[config.mk]
export PLATFORM = ihp-sg13g2
export DESIGN_NAME = muldiv_ctrl
export DESIGN_NICKNAME = d
export VERILOG_FILES = /design/src/rtl/muldiv_pkg.sv /design/src/rtl/muldiv_ctrl_div_iter.sv /design/src/rtl/multiplier.sv /design/src/rtl/muldiv_ctrl.sv
export SDC_FILE = /design/constraint.sdc
export NUM_CORES = 2
export LEC_CHECK = 0
export ABC_AREA = 0
export BUFFER_PORTS_ARGS = -buffer_cell sg13g2_buf_2
export CAP_MARGIN = 0
export CORE_ASPECT_RATIO = 0.8
export CORE_MARGIN = 22
export CORE_UTILIZATION = 60
export DETAILED_ROUTE_END_ITERATION = 10
export GPL_ROUTABILITY_DRIVEN = 0
export PLACE_DENSITY = 0.74
export SKIP_LAST_GASP = 1
export SLEW_MARGIN = 20
export SYNTH_ARGS = -nofsm -noshare
export SYNTH_HDL_FRONTEND = slang
export SYNTH_HIERARCHICAL = 1
export SYNTH_SLANG_ARGS = --single-unit
[constraint.sdc]
create_clock -name clk_i -period 12.95 [get_ports clk_i]
set_input_delay 0.6475 -clock clk_i [delete_from_list [all_inputs] [get_ports clk_i]]
set_output_delay 0.6475 -clock clk_i [all_outputs]
set_load 0.005 [all_outputs]
[src/rtl/muldiv_pkg.sv]
// ----------------------------------------------------------------------------
// muldiv_pkg
// Shared encodings and constants for the RV32M multiply/divide sequencer.
// Revision: 1.0
// ----------------------------------------------------------------------------
`default_nettype none

package muldiv_pkg;

  // funct3 encodings of the M extension
  localparam logic [2:0] OP_MUL    = 3'b000;
  localparam logic [2:0] OP_MULH   = 3'b001;
  localparam logic [2:0] OP_MULHSU = 3'b010;
  localparam logic [2:0] OP_MULHU  = 3'b011;
  localparam logic [2:0] OP_DIV    = 3'b100;
  localparam logic [2:0] OP_DIVU   = 3'b101;
  localparam logic [2:0] OP_REM    = 3'b110;
  localparam logic [2:0] OP_REMU   = 3'b111;

  typedef enum logic [1:0] {
    ST_IDLE = 2'd0,
    ST_MUL  = 2'd1,
    ST_DIV  = 2'd2,
    ST_DONE = 2'd3
  } state_t;

  localparam int DIV_ITERS = 32;

  // Divide-by-zero quotient and signed-overflow quotient
  localparam logic [31:0] C_ALL_ONES = 32'hFFFF_FFFF;
  localparam logic [31:0] C_INT_MIN  = 32'h8000_0000;

endpackage

`default_nettype wire

[src/rtl/muldiv_ctrl_div_iter.sv]
// ----------------------------------------------------------------------------
// div_iter
// Radix-2 restoring divider on operand magnitudes, one quotient bit per
// cycle MSB first. o_done marks the cycle of the last iteration; o_quot and
// o_rem already carry the sign fix during that cycle.
// Revision: 1.0
// ----------------------------------------------------------------------------
`default_nettype none

module div_iter
  import muldiv_pkg::*;
(
  input  logic        clk_i,
  input  logic        rst_i,
  input  logic        i_start,
  input  logic        i_kill,
  input  logic        i_signed,
  input  logic [31:0] i_dividend,
  input  logic [31:0] i_divisor,
  output logic        o_done,
  output logic [31:0] o_quot,
  output logic [31:0] o_rem
);

  logic        r_active;
  logic [4:0]  r_cnt;
  logic [31:0] r_rem;
  logic [31:0] r_quot;
  logic [31:0] r_dvs;
  logic        r_neg_q;
  logic        r_neg_r;

  logic        w_a_neg;
  logic        w_b_neg;
  logic [32:0] w_trial;
  logic        w_ge;
  logic [31:0] w_rem_n;
  logic [31:0] w_quot_n;

  assign w_a_neg = i_signed & i_dividend[31];
  assign w_b_neg = i_signed & i_divisor[31];

  // Partial remainder shifted left with the next dividend bit brought in;
  // the result of a successful subtract is always below the divisor, so the
  // low 32 bits of the difference are exact.
  assign w_trial  = {r_rem, r_quot[31]};
  assign w_ge     = (w_trial >= {1'b0, r_dvs});
  assign w_rem_n  = w_ge ? (w_trial[31:0] - r_dvs) : w_trial[31:0];
  assign w_quot_n = {r_quot[30:0], w_ge};

  assign o_done = r_active && (r_cnt == 5'(DIV_ITERS - 1));
  assign o_quot = r_neg_q ? (32'd0 - w_quot_n) : w_quot_n;
  assign o_rem  = r_neg_r ? (32'd0 - w_rem_n) : w_rem_n;

  // Load magnitudes on start, then iterate until the final bit is produced
  always_ff @(posedge clk_i or posedge rst_i) begin
    if (rst_i) begin
      r_active <= 1'b0;
      r_cnt    <= '0;
      r_rem    <= '0;
      r_quot   <= '0;
      r_dvs    <= '0;
      r_neg_q  <= 1'b0;
      r_neg_r  <= 1'b0;
    end else if (i_kill) begin
      r_active <= 1'b0;
      r_cnt    <= '0;
    end else if (i_start) begin
      r_active <= 1'b1;
      r_cnt    <= '0;
      r_rem    <= '0;
      r_quot   <= w_a_neg ? (32'd0 - i_dividend) : i_dividend;
      r_dvs    <= w_b_neg ? (32'd0 - i_divisor) : i_divisor;
      r_neg_q  <= w_a_neg ^ w_b_neg;
      r_neg_r  <= w_a_neg;
    end else if (r_active) begin
      r_rem  <= w_rem_n;
      r_quot <= w_quot_n;
      r_cnt  <= r_cnt + 5'd1;
      if (o_done) begin
        r_active <= 1'b0;
      end
    end
  end

endmodule

`default_nettype wire

[src/rtl/multiplier.sv]
// ----------------------------------------------------------------------------
// multiplier
// Combinational 32x32 multiplier covering MUL/MULH/MULHSU/MULHU.
// Revision: 1.0
// ----------------------------------------------------------------------------
`default_nettype none

module multiplier
  import muldiv_pkg::*;
(
  input  logic [1:0]  i_op,
  input  logic [31:0] i_a,
  input  logic [31:0] i_b,
  output logic [31:0] o_res
);

  logic               w_a_signed;
  logic               w_b_signed;
  logic signed [32:0] w_a;
  logic signed [32:0] w_b;
  logic signed [63:0] w_prod;

  // rs1 is signed for MULH/MULHSU, rs2 only for MULH; the low word is
  // independent of signedness so MUL may use either extension.
  assign w_a_signed = (i_op != OP_MULHU[1:0]);
  assign w_b_signed = (i_op == OP_MULH[1:0]);
  assign w_a        = {w_a_signed & i_a[31], i_a};
  assign w_b        = {w_b_signed & i_b[31], i_b};
  assign w_prod     = 64'(w_a) * 64'(w_b);
  assign o_res      = (i_op == OP_MUL[1:0]) ? w_prod[31:0] : w_prod[63:32];

endmodule

`default_nettype wire

[src/rtl/muldiv_ctrl.sv]
// ----------------------------------------------------------------------------
// muldiv_ctrl
// RV32M execute-slot sequencer: multicycle multiply, iterative divide with a
// one-entry quotient cache, tagged valid/ready response.
// Revision: 1.0
// ----------------------------------------------------------------------------
`default_nettype none

module muldiv_ctrl
  import muldiv_pkg::*;
#(
  parameter int MUL_LATENCY = 2
) (
  input  logic        clk_i,
  input  logic        rst_i,
  input  logic        req_valid_i,
  output logic        req_ready_o,
  input  logic [2:0]  op_i,
  input  logic [31:0] rs1_i,
  input  logic [31:0] rs2_i,
  input  logic [4:0]  rd_i,
  input  logic        kill_i,
  output logic        resp_valid_o,
  input  logic        resp_ready_i,
  output logic [31:0] resp_data_o,
  output logic [4:0]  resp_rd_o,
  output logic        busy_o
);

  state_t      r_state;
  logic [1:0]  r_op;
  logic [31:0] r_rs1;
  logic [31:0] r_rs2;
  logic [4:0]  r_rd;
  logic [2:0]  r_cnt;
  logic        r_fast;
  logic [31:0] r_fast_q;
  logic [31:0] r_fast_r;
  logic        r_cache_valid;
  logic        r_c_signed;
  logic [31:0] r_c_rs1;
  logic [31:0] r_c_rs2;
  logic [31:0] r_c_q;
  logic [31:0] r_c_r;
  logic        r_resp_valid;
  logic [31:0] r_resp_data;
  logic [4:0]  r_resp_rd;
  logic        r_busy;

  logic        w_accept;
  logic        w_req_signed;
  logic        w_hit;
  logic        w_div0;
  logic        w_ovf;
  logic        w_div_start;
  logic [31:0] w_mul_res;
  logic        w_div_done;
  logic [31:0] w_div_q;
  logic [31:0] w_div_r;
  logic [31:0] w_fin_q;
  logic [31:0] w_fin_r;

  assign req_ready_o  = (r_state == ST_IDLE) && !kill_i && !rst_i;
  assign w_accept     = req_valid_i && req_ready_o;
  assign w_req_signed = !op_i[0];
  assign w_hit        = r_cache_valid && (r_c_signed == w_req_signed) &&
                        (r_c_rs1 == rs1_i) && (r_c_rs2 == rs2_i);
  assign w_div0       = (rs2_i == 32'd0);
  assign w_ovf        = w_req_signed && (rs1_i == C_INT_MIN) && (rs2_i == C_ALL_ONES);
  assign w_div_start  = w_accept && op_i[2] && !w_hit && !w_div0 && !w_ovf;

  // Cache hits and special cases spend one cycle in DIV with a
  // precomputed result instead of running the iterative datapath.
  assign w_fin_q = r_fast ? r_fast_q : w_div_q;
  assign w_fin_r = r_fast ? r_fast_r : w_div_r;

  assign resp_valid_o = r_resp_valid;
  assign resp_data_o  = r_resp_data;
  assign resp_rd_o    = r_resp_rd;
  assign busy_o       = r_busy;

  multiplier u_mul (
    .i_op  (r_op),
    .i_a   (r_rs1),
    .i_b   (r_rs2),
    .o_res (w_mul_res)
  );

  div_iter u_div (
    .clk_i      (clk_i),
    .rst_i      (rst_i),
    .i_start    (w_div_start),
    .i_kill     (kill_i),
    .i_signed   (w_req_signed),
    .i_dividend (rs1_i),
    .i_divisor  (rs2_i),
    .o_done     (w_div_done),
    .o_quot     (w_div_q),
    .o_rem      (w_div_r)
  );

  // Sequencer FSM, quotient cache and registered response
  always_ff @(posedge clk_i or posedge rst_i) begin
    if (rst_i) begin
      r_state       <= ST_IDLE;
      r_op          <= '0;
      r_rs1         <= '0;
      r_rs2         <= '0;
      r_rd          <= '0;
      r_cnt         <= '0;
      r_fast        <= 1'b0;
      r_fast_q      <= '0;
      r_fast_r      <= '0;
      r_cache_valid <= 1'b0;
      r_c_signed    <= 1'b0;
      r_c_rs1       <= '0;
      r_c_rs2       <= '0;
      r_c_q         <= '0;
      r_c_r         <= '0;
      r_resp_valid  <= 1'b0;
      r_resp_data   <= '0;
      r_resp_rd     <= '0;
      r_busy        <= 1'b0;
    end else if (kill_i) begin
      r_state       <= ST_IDLE;
      r_cnt         <= '0;
      r_cache_valid <= 1'b0;
      r_resp_valid  <= 1'b0;
      r_busy        <= 1'b0;
    end else begin
      case (r_state)
        ST_IDLE: begin
          if (w_accept) begin
            r_op   <= op_i[1:0];
            r_rs1  <= rs1_i;
            r_rs2  <= rs2_i;
            r_rd   <= rd_i;
            r_busy <= 1'b1;
            if (!op_i[2]) begin
              r_state <= ST_MUL;
              r_cnt   <= 3'(MUL_LATENCY - 1);
            end else begin
              r_state  <= ST_DIV;
              r_fast   <= w_hit || w_div0 || w_ovf;
              r_fast_q <= w_hit ? r_c_q : (w_div0 ? C_ALL_ONES : C_INT_MIN);
              r_fast_r <= w_hit ? r_c_r : (w_div0 ? rs1_i : 32'd0);
            end
          end
        end
        ST_MUL: begin
          if (r_cnt == 3'd0) begin
            r_resp_data  <= w_mul_res;
            r_resp_rd    <= r_rd;
            r_resp_valid <= 1'b1;
            r_state      <= ST_DONE;
          end else begin
            r_cnt <= r_cnt - 3'd1;
          end
        end
        ST_DIV: begin
          if (r_fast || w_div_done) begin
            r_resp_data   <= r_op[1] ? w_fin_r : w_fin_q;
            r_resp_rd     <= r_rd;
            r_resp_valid  <= 1'b1;
            r_state       <= ST_DONE;
            r_fast        <= 1'b0;
            r_cache_valid <= 1'b1;
            r_c_signed    <= !r_op[0];
            r_c_rs1       <= r_rs1;
            r_c_rs2       <= r_rs2;
            r_c_q         <= w_fin_q;
            r_c_r         <= w_fin_r;
          end
        end
        ST_DONE: begin
          if (resp_ready_i) begin
            r_resp_valid <= 1'b0;
            r_busy       <= 1'b0;
            r_state      <= ST_IDLE;
          end
        end
        default: r_state <= ST_IDLE;
      endcase
    end
  end

endmodule

`default_nettype wire

[ihp-sg13g2_excerpts/config.mk]
# Some lines of ihp-sg13g2/config.mk
# The design's config.mk overrides what is set with ?=.
export DONT_USE_CELLS += \
sg13g2_lgcp_1 \
sg13g2_sighold \
sg13g2_slgcp_1 \
sg13g2_dfrbp_2
export MIN_ROUTING_LAYER    ?= Metal2
export MAX_ROUTING_LAYER    ?= Metal5
[ihp-sg13g2_excerpts/tech.lef]
# Some lines of ihp-sg13g2/lef/sg13g2_tech.lef
LAYER Metal1
  TYPE ROUTING ;
  DIRECTION HORIZONTAL ;
  PITCH 0.42 ;
  WIDTH 0.16 ;
END Metal1
LAYER Metal2
  TYPE ROUTING ;
  DIRECTION VERTICAL ;
  PITCH 0.48 ;
  WIDTH 0.20 ;
END Metal2
LAYER Metal3
  TYPE ROUTING ;
  DIRECTION HORIZONTAL ;
  PITCH 0.42 ;
  WIDTH 0.20 ;
END Metal3
LAYER Metal4
  TYPE ROUTING ;
  DIRECTION VERTICAL ;
  PITCH 0.48 ;
  WIDTH 0.20 ;
END Metal4
LAYER Metal5
  TYPE ROUTING ;
  DIRECTION HORIZONTAL ;
  PITCH 0.42 ;
  WIDTH 0.20 ;
END Metal5
# Some lines of ihp-sg13g2/lef/sg13g2_stdcell.lef
SITE CoreSite
  CLASS CORE ;
  SIZE 0.48 BY 3.78 ;
END CoreSite
[ihp-sg13g2_excerpts/setRC.tcl]
# Some lines of ihp-sg13g2/setRC.tcl
# kohm/um and pF/um, for estimates until the routed wires are extracted.
set_layer_rc -layer Metal2 -resistance 2.53519E-03 -capacitance 1.69121E-04
set_layer_rc -layer Metal3 -resistance 1.54329E-03 -capacitance 1.82832E-04
set_layer_rc -layer Metal4 -resistance 6.31424E-04 -capacitance 1.66454E-04
set_layer_rc -layer Metal5 -resistance 6.84051E-04 -capacitance 8.57431E-05
set_wire_rc -signal -resistance 2.07259E-03 -capacitance 1.73072E-04
set_wire_rc -clock -resistance 2.48603E-03 -capacitance 1.44812E-04
[ihp-sg13g2_excerpts/cells.lib]
/* An excerpt, not the whole library; the values are those that the flow read. Cells: for some kinds
   of gate, the type with the most instances after synthesis. Some cells of the worst setup path
   after layout are included. Some of that path's arcs have their delay table, in full. Further
   tables are examples, with their first few index points only. Everything else is left out. */
/* ihp-sg13g2/lib/sg13g2_stdcell_typ_1p20V_25C.lib */
library (sg13g2_stdcell_typ_1p20V_25C) {
  delay_model : table_lookup;
  capacitive_load_unit (1,pf);
  leakage_power_unit : "1pW";
  time_unit : "1ns";
  voltage_unit : "1V";
  input_threshold_pct_fall : 50;
  input_threshold_pct_rise : 50;
  nom_temperature : 25;
  nom_voltage : 1.2;
  output_threshold_pct_fall : 50;
  output_threshold_pct_rise : 50;
  slew_lower_threshold_pct_fall : 20;
  slew_lower_threshold_pct_rise : 20;
  slew_upper_threshold_pct_fall : 80;
  slew_upper_threshold_pct_rise : 80;
  operating_conditions (sg13g2_stdcell_typ_1p20V_25C) {
    process : 1;
    temperature : 25;
    voltage : 1.2;
  }
  power_lut_template (POWER_7x7ds1) {
    variable_1 : input_transition_time;
    variable_2 : total_output_net_capacitance;
  }
  lu_table_template (TIMING_DELAY_7x7ds1) {
    variable_1 : input_net_transition;
    variable_2 : total_output_net_capacitance;
  }
  cell (sg13g2_a21oi_1) {
    area : 9.072;
    cell_leakage_power : 114.477;
    pin (Y) {
      direction : "output";
      function : "!((A1*A2)+B1)";
      max_capacitance : 0.3;
    }
    pin (A1) {
      direction : "input";
      capacitance : 0.00301392;
    }
    pin (A2) {
      direction : "input";
      capacitance : 0.00304949;
    }
    pin (B1) {
      direction : "input";
      capacitance : 0.00287829;
    }
  }
  cell (sg13g2_buf_1) {
    area : 7.2576;
    cell_leakage_power : 110.317;
    pin (X) {
      direction : "output";
      function : "A";
      max_capacitance : 0.3;
    }
    pin (A) {
      direction : "input";
      capacitance : 0.00226339;
    }
  }
  cell (sg13g2_nand2_1) {
    area : 7.2576;
    cell_leakage_power : 81.2456;
    pin (Y) {
      direction : "output";
      function : "!(A*B)";
      max_capacitance : 0.3;
    }
    pin (A) {
      direction : "input";
      capacitance : 0.00288593;
    }
    pin (B) {
      direction : "input";
      capacitance : 0.00297812;
    }
  }
  cell (sg13g2_nor2_2) {
    area : 10.8864;
    pin (Y) {
      direction : "output";
      function : "!(A+B)";
      max_capacitance : 0.3;
      timing () {
        related_pin : "A";
        timing_sense : negative_unate;
        timing_type : combinational;
        cell_rise (TIMING_DELAY_7x7ds1) {
          index_1 ("0.0186, 0.0966, 0.174, 0.3294, 0.6408, 1.263, 2.5074");
          index_2 ("0.001, 0.0234, 0.039, 0.0648, 0.108, 0.18, 0.3");
          values ( \
            "0.0393946, 0.106203, 0.15156, 0.226241, 0.351065, 0.55913, 0.905332", \
            "0.0627281, 0.136898, 0.183051, 0.258155, 0.383367, 0.591488, 0.938075", \
            "0.0745904, 0.16073, 0.209575, 0.286174, 0.411712, 0.620061, 0.966714", \
            "0.0886413, 0.198483, 0.254663, 0.338018, 0.468399, 0.678387, 1.02547", \
            "0.103554, 0.253653, 0.325128, 0.424193, 0.570256, 0.792368, 1.14477", \
            "0.12346, 0.326083, 0.422011, 0.551189, 0.728166, 0.984079, 1.36435", \
            "0.151259, 0.4223, 0.551574, 0.725507, 0.961217, 1.27751, 1.72753" \
          );
        }
      }
    }
    pin (A) {
      direction : "input";
      capacitance : 0.00580332;
    }
    pin (B) {
      direction : "input";
      capacitance : 0.00560432;
    }
  }
  cell (sg13g2_o21ai_1) {
    area : 9.072;
    cell_leakage_power : 126.64;
    pin (Y) {
      direction : "output";
      function : "!((A1+A2)*B1)";
      max_capacitance : 0.3;
      timing () {
        related_pin : "A2";
        timing_sense : negative_unate;
        timing_type : combinational;
        cell_rise (TIMING_DELAY_7x7ds1) {
          index_1 ("0.0186, 0.0966, 0.174, 0.3294, 0.6408, 1.263, 2.5074");
          index_2 ("0.001, 0.0234, 0.039, 0.0648, 0.108, 0.18, 0.3");
          values ( \
            "0.0584838, 0.216364, 0.323736, 0.501108, 0.797254, 1.29094, 2.11355", \
            "0.0878974, 0.251992, 0.359716, 0.537206, 0.834034, 1.32767, 2.1505", \
            "0.108542, 0.286795, 0.394957, 0.572486, 0.869307, 1.3633, 2.186", \
            "0.138326, 0.351492, 0.466028, 0.646014, 0.942668, 1.43697, 2.25916", \
            "0.182284, 0.454787, 0.590403, 0.787454, 1.09313, 1.58775, 2.4096", \
            "0.246029, 0.602823, 0.773941, 1.01491, 1.36082, 1.8818, 2.7062", \
            "0.341258, 0.812032, 1.03885, 1.34698, 1.78162, 2.39048, 3.28783" \
          );
        }
      }
    }
    pin (A1) {
      direction : "input";
      capacitance : 0.00337155;
    }
    pin (A2) {
      direction : "input";
      capacitance : 0.0033406;
    }
    pin (B1) {
      direction : "input";
      capacitance : 0.00320963;
    }
  }
  cell (sg13g2_xnor2_1) {
    area : 14.5152;
    cell_leakage_power : 194.767;
    pin (Y) {
      direction : "output";
      function : "!(A^B)";
      max_capacitance : 0.3;
      internal_power () {
        related_pin : "B";
        rise_power (POWER_7x7ds1) {
          index_1 ("0.0186, 0.0966");
          index_2 ("0.001, 0.0234");
          values ( \
            "0.00795466, 0.0079216", \
            "0.00761747, 0.00777512" \
          );
        }
      }
    }
    pin (A) {
      direction : "input";
      capacitance : 0.00562179;
    }
    pin (B) {
      direction : "input";
      capacitance : 0.00508831;
    }
  }
  cell (sg13g2_xor2_1) {
    area : 14.5152;
    pin (X) {
      direction : "output";
      function : "(A^B)";
      max_capacitance : 0.3;
      timing () {
        related_pin : "B";
        timing_sense : non_unate;
        timing_type : combinational;
        cell_fall (TIMING_DELAY_7x7ds1) {
          index_1 ("0.0186, 0.0966, 0.174, 0.3294, 0.6408, 1.263, 2.5074");
          index_2 ("0.001, 0.0234, 0.039, 0.0648, 0.108, 0.18, 0.3");
          values ( \
            "0.0390439, 0.134151, 0.198205, 0.303748, 0.480365, 0.773857, 1.26301", \
            "0.0684126, 0.17613, 0.240803, 0.346388, 0.522808, 0.816893, 1.30572", \
            "0.0867431, 0.213214, 0.281447, 0.388427, 0.564772, 0.858433, 1.34786", \
            "0.112062, 0.271723, 0.351199, 0.467295, 0.648004, 0.941623, 1.43073", \
            "0.147339, 0.359064, 0.459297, 0.598626, 0.801712, 1.10883, 1.59943", \
            "0.194701, 0.483622, 0.61506, 0.7963, 1.04607, 1.40215, 1.92881", \
            "0.256981, 0.650146, 0.832873, 1.07507, 1.40595, 1.85558, 2.48411" \
          );
        }
      }
    }
    pin (A) {
      direction : "input";
      capacitance : 0.00574527;
    }
    pin (B) {
      direction : "input";
      capacitance : 0.00513561;
    }
  }
}
Yosys cells after proc, flatten, opt, wreduce, memory -nomap -nowiden
Index checks and enable logic that the tools add are counted.
Storage, ports and cells
  flip-flop bits (word level): 414
  bits in latches: 0
  memory bits (writable): 0
  memory bits (read-only): 0
  output and inout bits: 40
  word-level logic and storage cells: 166
  memories kept: 0
Operators by class
  add/sub/neg operators: 7
  multiply operators: 1
  div/mod/pow operators: 0
  order comparisons: 1
  equal/unequal tests: 21
  shift-type cells: 0
  muxes and demuxes: 56
  bitwise gates (word level): 6
  reductions and logical operators: 48
Operator list (number)
  $mux W32: 18
  $sub A1 B32 Y32 const A: 4
  $eq A32 B32 Y1: 2
  $eq A32 B32 Y1 const B: 2
  $mul A33 B33 Y64: 1
  $pmux W32 S2: 1
  $ge A33 B32 Y1: 1
  $logic_not A32 Y1: 1
  $sub A32 B32 Y32: 1
  $mux W31: 1
  $mux W5: 5
  $reduce_and A4 Y1: 5
  $ne A3 B3 Y1 const B: 6
  $mux W1: 15
  $logic_and A1 B1 Y1: 13
  $mux W2: 6
  $mux W3: 4
  $ne A2 B2 Y1 const B: 5
  $pmux W5 S2: 1
  $reduce_bool A2 Y1: 5
  $reduce_and A3 Y1: 3
  $reduce_bool A3 Y1: 3
  $pmux W2 S4: 1
  $logic_not A1 Y1: 7
  other kinds (18): 29

Logic depth before layout (Yosys ltp)
  depth in word-level cells: 11
  mapped depth: 48

By module
Netlist, hierarchy kept.
Modules (own cells, without submodules)
  multiplier: times used 1, cells an instance 9868, area an instance 104269.3 µm²
  muldiv_ctrl: times used 1, cells an instance 1468, area an instance 27361.5 µm²
  div_iter: times used 1, cells an instance 1357, area an instance 17347.7 µm²

Worst setup path before layout
Ideal clock, no wire load.
  path kind: flip-flop to flip-flop
  start point: register r_rs1[6]
  end point: register r_resp_data[24], in the netlist resp_data_o[24]
  setup time: 0.123 ns
  arrival time: 4.555 ns
  data required time: 12.827 ns
  setup slack: 8.272 ns
  cell stages (with the launch flop): 48
  period minus slack after synthesis: 4.678 ns
  path through: dfrbpq_1 > buf_8 > nand4_1 > o21ai_1 > buf_1 > xor2_1 > xor2_1 > buf_2 > or3_1 > and3_1 > buf_1 > or3_1 > buf_1 > and3_1 > buf_1 > a21o_1 > buf_1 > and4_1 > [12 not listed] > buf_2 > a21oi_2 > o21ai_1 > buf_2 > nand3_1 > buf_2 > a22oi_1 > o21ai_1 > o21ai_1 > buf_4 > inv_1 > o21ai_1 > a21oi_1 > xor2_1 > a21oi_1 > nor2b_1 > a21oi_1 > a21oi_1
On the way
  longest elaborated chain between the ends: 4
RTL lines
  from (decl): line muldiv_ctrl.sv:32  | logic [31:0] r_rs1;
  from (signal assigned): line muldiv_ctrl.sv:135  | r_rs1 <= rs1_i;
  $mul A33 B33 Y64: line multiplier.sv:29  | assign w_prod = 64'(w_a) * 64'(w_b);
  $mux W32: line multiplier.sv:30  | assign o_res = (i_op == OP_MUL[1:0]) ? w_prod[31:0] : w_prod[63:32];
  named net w_mul_res[24]: line muldiv_ctrl.sv:56  | logic [31:0] w_mul_res;
  $mux W32: line muldiv_ctrl.sv:151  | if (r_cnt == 3'd0) begin
  $pmux W32 S2: line muldiv_ctrl.sv:131  | case (r_state)
  to (signal assigned): line muldiv_ctrl.sv:152  | r_resp_data <= w_mul_res;
  to (signal assigned): line muldiv_ctrl.sv:162  | r_resp_data <= r_op[1] ? w_fin_r : w_fin_q;
  to (decl): line muldiv_ctrl.sv:46  | logic [31:0] r_resp_data;
The timed path passes the listed nets, and every way through them passes these cells. The select of a mux whose other input is x is not followed.
A chain may end at the register's enable or synchronous reset.

Final worst setup path
  start point: register r_rs1[12]
  end point: register r_resp_data[27], in the netlist resp_data_o[27]
The elaborated chain is that of the path after synthesis.

Cells and area after synthesis, for the excerpt's cell types
Instances and area
  nand2_1: number 1929, total area 13999.9 µm²
  xnor2_1: number 1804, total area 26185.4 µm²
  o21ai_1: number 1251, total area 11349.1 µm²
  a21oi_1: number 849, total area 7702.1 µm²
  buf_1: number 816, total area 5922.2 µm²
  xor2_1: number 574, total area 8331.7 µm²
  nor2_2: number 1, total area 10.9 µm²
  other types (32): number 5469, total area 75477.2 µm²
  total: number 12693, total area 148978.6 µm²

Slew, load and delay along the final worst setup path
Extracted parasitics: loads include the wires, and delays are computed at the effective capacitance, not at the whole load.
Start of the path
  path kind: flip-flop to flip-flop
  clock arrival at the launching flip-flop: 0.2890 ns
Arcs
  dfrbpq_1: timing arc CLK -> Q, edge in and out rise -> rise, wire delay to the input 0.0000 ns, input slew 0.0288 ns, fanout 3, output load 0.0342 pF, arc delay 0.2562 ns
  buf_1: timing arc A -> X, edge in and out rise -> rise, wire delay to the input 0.0004 ns, input slew 0.1440 ns, fanout 7, output load 0.0439 pF, arc delay 0.2190 ns
  buf_1: timing arc A -> X, edge in and out rise -> rise, wire delay to the input 0.0004 ns, input slew 0.1841 ns, fanout 7, output load 0.0407 pF, arc delay 0.2205 ns
  buf_1: timing arc A -> X, edge in and out rise -> rise, wire delay to the input 0.0012 ns, input slew 0.1714 ns, fanout 8, output load 0.0608 pF, arc delay 0.2728 ns
  buf_1: timing arc A -> X, edge in and out rise -> rise, wire delay to the input 0.0031 ns, input slew 0.2521 ns, fanout 6, output load 0.0296 pF, arc delay 0.2039 ns
  buf_1: timing arc A -> X, edge in and out rise -> rise, wire delay to the input 0.0005 ns, input slew 0.1276 ns, fanout 7, output load 0.0524 pF, arc delay 0.2371 ns
  nand2_1: timing arc B -> Y, edge in and out rise -> fall, wire delay to the input 0.0030 ns, input slew 0.2181 ns, fanout 2, output load 0.0117 pF, arc delay 0.1420 ns
  o21ai_1: timing arc A2 -> Y, edge in and out fall -> rise, wire delay to the input 0.0001 ns, input slew 0.1038 ns, fanout 3, output load 0.0165 pF, arc delay 0.2042 ns
  xor2_1: timing arc A -> X, edge in and out rise -> rise, wire delay to the input 0.0001 ns, input slew 0.1956 ns, fanout 1, output load 0.0082 pF, arc delay 0.1813 ns
  xnor2_1: timing arc B -> Y, edge in and out rise -> rise, wire delay to the input 0.0001 ns, input slew 0.1056 ns, fanout 3, output load 0.0289 pF, arc delay 0.2518 ns
  xor2_1: timing arc A -> X, edge in and out rise -> rise, wire delay to the input 0.0009 ns, input slew 0.2646 ns, fanout 2, output load 0.0167 pF, arc delay 0.2473 ns
  xor2_1: timing arc B -> X, edge in and out rise -> fall, wire delay to the input 0.0003 ns, input slew 0.1812 ns, fanout 2, output load 0.0088 pF, arc delay 0.1325 ns
  [13 not listed]
  o21ai_1: timing arc A2 -> Y, edge in and out fall -> rise, wire delay to the input 0.0005 ns, input slew 0.0779 ns, fanout 3, output load 0.0286 pF, arc delay 0.2793 ns
  a21oi_2: timing arc A2 -> Y, edge in and out rise -> fall, wire delay to the input 0.0007 ns, input slew 0.3059 ns, fanout 3, output load 0.0436 pF, arc delay 0.2411 ns
  o21ai_1: timing arc A1 -> Y, edge in and out fall -> rise, wire delay to the input 0.0023 ns, input slew 0.1812 ns, fanout 2, output load 0.0159 pF, arc delay 0.2287 ns
  a221oi_1: timing arc C1 -> Y, edge in and out rise -> fall, wire delay to the input 0.0002 ns, input slew 0.1944 ns, fanout 1, output load 0.0210 pF, arc delay 0.1541 ns
  nor2_2: timing arc A -> Y, edge in and out fall -> rise, wire delay to the input 0.0005 ns, input slew 0.2209 ns, fanout 3, output load 0.0294 pF, arc delay 0.1914 ns
  a22oi_1: timing arc A1 -> Y, edge in and out rise -> fall, wire delay to the input 0.0008 ns, input slew 0.1528 ns, fanout 3, output load 0.0140 pF, arc delay 0.1593 ns
  o21ai_1: timing arc A2 -> Y, edge in and out fall -> rise, wire delay to the input 0.0002 ns, input slew 0.1568 ns, fanout 1, output load 0.0068 pF, arc delay 0.1494 ns
  xor2_1: timing arc B -> X, edge in and out rise -> fall, wire delay to the input 0.0000 ns, input slew 0.1178 ns, fanout 1, output load 0.0067 pF, arc delay 0.1022 ns
  o21ai_1: timing arc A2 -> Y, edge in and out fall -> rise, wire delay to the input 0.0001 ns, input slew 0.0726 ns, fanout 1, output load 0.0194 pF, arc delay 0.2117 ns
  nor2b_1: timing arc B_N -> Y, edge in and out rise -> rise, wire delay to the input 0.0009 ns, input slew 0.2245 ns, fanout 1, output load 0.0101 pF, arc delay 0.1904 ns
  a21oi_1: timing arc B1 -> Y, edge in and out rise -> fall, wire delay to the input 0.0003 ns, input slew 0.1063 ns, fanout 1, output load 0.0042 pF, arc delay 0.0566 ns
  a21oi_1: timing arc A2 -> Y, edge in and out fall -> rise, wire delay to the input 0.0000 ns, input slew 0.0746 ns, fanout 1, output load 0.0023 pF, arc delay 0.0833 ns
End of the path
  arrival time: 7.5906 ns
  data required time: 13.1126 ns
  setup slack: 5.5219 ns

==> metrics <==
max-fanout violation count 0; Placement Rows about 120; DR iter-0 viols slightly below 7k; initial antenna violation count 1; hold buffer count at cts 0; largest net degree at the start of global routing 9; H-tree levels 3; DR WL Metal4 between 30 and 40 mm; vias post-DR around 86k; Seq/Total Area, Yosys between 10% and 20%; fmax 135 MHz; Setup TNS 0 ns; root buffer cell buf_16; crit path time final about 7.4 ns; synth unique cells 39; Most used DFF post-synth dfrbpq_1; max_cap viols 0; Metal2 WL ~160 mm; GRT overflow 0; DRC errors left 0; later-pin clock latency in the skew report about 0.29 ns; register clock-pin slew on the reported worst setup and hold paths ~0.030 ns; CTS sink count just over 400; Hold Crit Class register to register; RSZ-0062 raised after global routing false; Setup Skew slightly below 0.01 ns; final-report max-slew violation count 0; fin cells between 10k and 15k; Slowest-stage cell, CP o21ai_1; # placed instances 12.3k; most frequent cells in the layout nand2_1 (1,929), xnor2_1 (1,804), o21ai_1 (1,251), buf_1 (977), a21oi_1 (849); placed instance area between 100,000 and 150,000 µm²; hold path depth 2; Syn Inst Count roughly 13k; port bufs about 120; vias in the first global route ~80k; area grow syn2layout -4.13%; Largest stage delay, worst path between 0.5 and 0.6 ns; final setup fails 0; CP Class register to register; post-CTS setup buffer count 0; most used cell, CP o21ai_1; status finished, final reports clean; post-synth top area share ~18%; worst-margin pin slew just under 0.9 ns; CTS Buf Count 61; CP Capture Type register; yosys synthesis warning count 5; Avg Inst Size Synth ~12 µm²; wire per inst between 30 and 40 µm; #FFs+latches synth roughly 410; Initial DRT Pass Iterations 6; Tapcells 0; fill cell count approximately 14k; Die H roughly 500 µm; fin nets between 10k and 15k; Ports 117; largest cells by area after synthesis xnor2_1 (18%), dfrbpq_1 (14%), nand2_1 (9.4%), o21ai_1 (7.6%), xor2_1 (5.6%); Mapped Area ~150,000 µm²; relative slew slack between 60 and 70%; TritonCTS clock tree built; drt total wl roughly 380 mm; Max Root-Sink Buffers 3; critical path arrival 7.59 ns; initial core utilization around 60%; Critical Path Start Type register; DR vias/cell between 6 and 7; Period Utilization, post-route 57.4%; first-pass GRT wire length 564 mm; DRT antenna net count 0; die area 294,000 µm²; cells on worst reg2reg path 36; gr usage total approximately 16%; # resized after CTS 0; area leader, netlist xnor2_1; Post-Layout Inst Area 143,000 µm²; fin util slightly below 60%; number of hold violations in the final report 0; DR WL Metal3 188 mm; syn nets ~13k; post-DP HPWL between 300 and 400 mm; CP max FO 8; die width around 600 µm; share of layout cells above drive strength 1 1.75%; commonest non-fill, non-tap cell in the layout nand2_1; Core Region 246,000 µm²; worst path required time around 13 ns
-- worst paths after layout --
kind,from,end,slack (ns)
min,u_div/r_dvs[6]$_DFFE_PP0P_,u_div/r_dvs[6]$_DFFE_PP0P_,0.29
max in group asynchronous,rst_i,r_fast_q[3]$_DFFE_PP0P_,10.40
max,r_rs1[12]$_DFFE_PP0P_,resp_data_o[27]$_DFFE_PP0P_,5.52
max reg2reg,r_rs1[12]$_DFFE_PP0P_,resp_data_o[27]$_DFFE_PP0P_,5.52
min in group asynchronous,rst_i,u_div/r_dvs[0]$_DFFE_PP0P_,0.73
min reg2reg,u_div/r_dvs[6]$_DFFE_PP0P_,u_div/r_dvs[6]$_DFFE_PP0P_,0.29
-- routing by layer --
layer / up-vias / part of all wire [%] / track usage [%]
Metal1: 41700 / - / -
Metal2: 39700 / 41 / 33.5
Metal3: 4786 / 49 / 28.9
Metal4: 220 / 8.6 / 1.30
Metal5: - / 0.89 / 0.254
-- worst max-delay path, delay by kind of cell (launching register included) --
kind                      cells  cell delay, ns
DFF                           1            0.26
buffers and inverters         5            1.15
AOI/OAI and AO/OA            14            2.59
xor gates and xnor gates      7            1.58
and+or+nand+nor              10            1.67
-- registers in the layout, summed over array words and instances, names as in the netlist, 3 cells and up --
signal        flops
r_rd              5
u_div/r_cnt       5
r_rs1            32
r_fast_r         32
r_c_q            32
r_c_r            32
r_c_rs2          32
u_div/r_quot     32
resp_data_o      32
u_div/r_rem      32
r_fast_q         32
resp_rd_o         5
r_rs2            32
u_div/r_dvs      32
r_c_rs1          32
r_cnt             3
-- cells in the mapped netlist, types with 253 or more instances --
library cell and instances:
xnor2_1 1804, inv_1 349, nor2_1 811, a22oi_1 384, nor2b_1 269, o21ai_1 1251, xor2_1 574, nand2_1 1929
and2_1 312, a21o_1 295, a21oi_1 849, buf_2 253, nand4_1 321, dfrbpq_1 414, nand3_1 271, buf_1 816
-- metrics by stage --
step / worst slack, ns / hold WS, ns
3_3_place_gp: 5.98 / 0.273
6_report: 5.52 / 0.295
5_1_grt: 4.91 / 0.312
3_5_place_dp: 5.71 / 0.283
4_1_cts: 5.70 / 0.290
2_1_floorplan: 6.87 / 0.266
-- cells by family (layout without fill, tap and decap cells) --
family | count (synthesis) | after routing | share of synthesized area [%]
AND/OR/NAND/NOR | 4977 | 4977 | 28.4
AO/OA/AOI/OAI | 2909 | 2909 | 19.4
XOR/XNOR | 2378 | 2378 | 23.2
buffers and inverters | 1840 | 1509 | 12.9
flip-flops | 414 | 414 | 13.6
multiplexers | 175 | 175 | 2.57
other | 0 | 6 | 0
-- final cells by class --
type,instances,area (µm²),area share [%]
Multi-Input combinational cell,10400,110000,76.7
Sequential cell,414,20300,14.2
Timing Repair Buffer,1093,8140,5.70
Clock buffer,65,2950,2.06
Inverter,350,1910,1.34
Antenna cell,6,32.7,0.0229
Clock inverter,1,7.26,0.00508
Power is not shown: default switching activity piles up to over one toggle a cycle in this logic, so the estimate is an artifact.
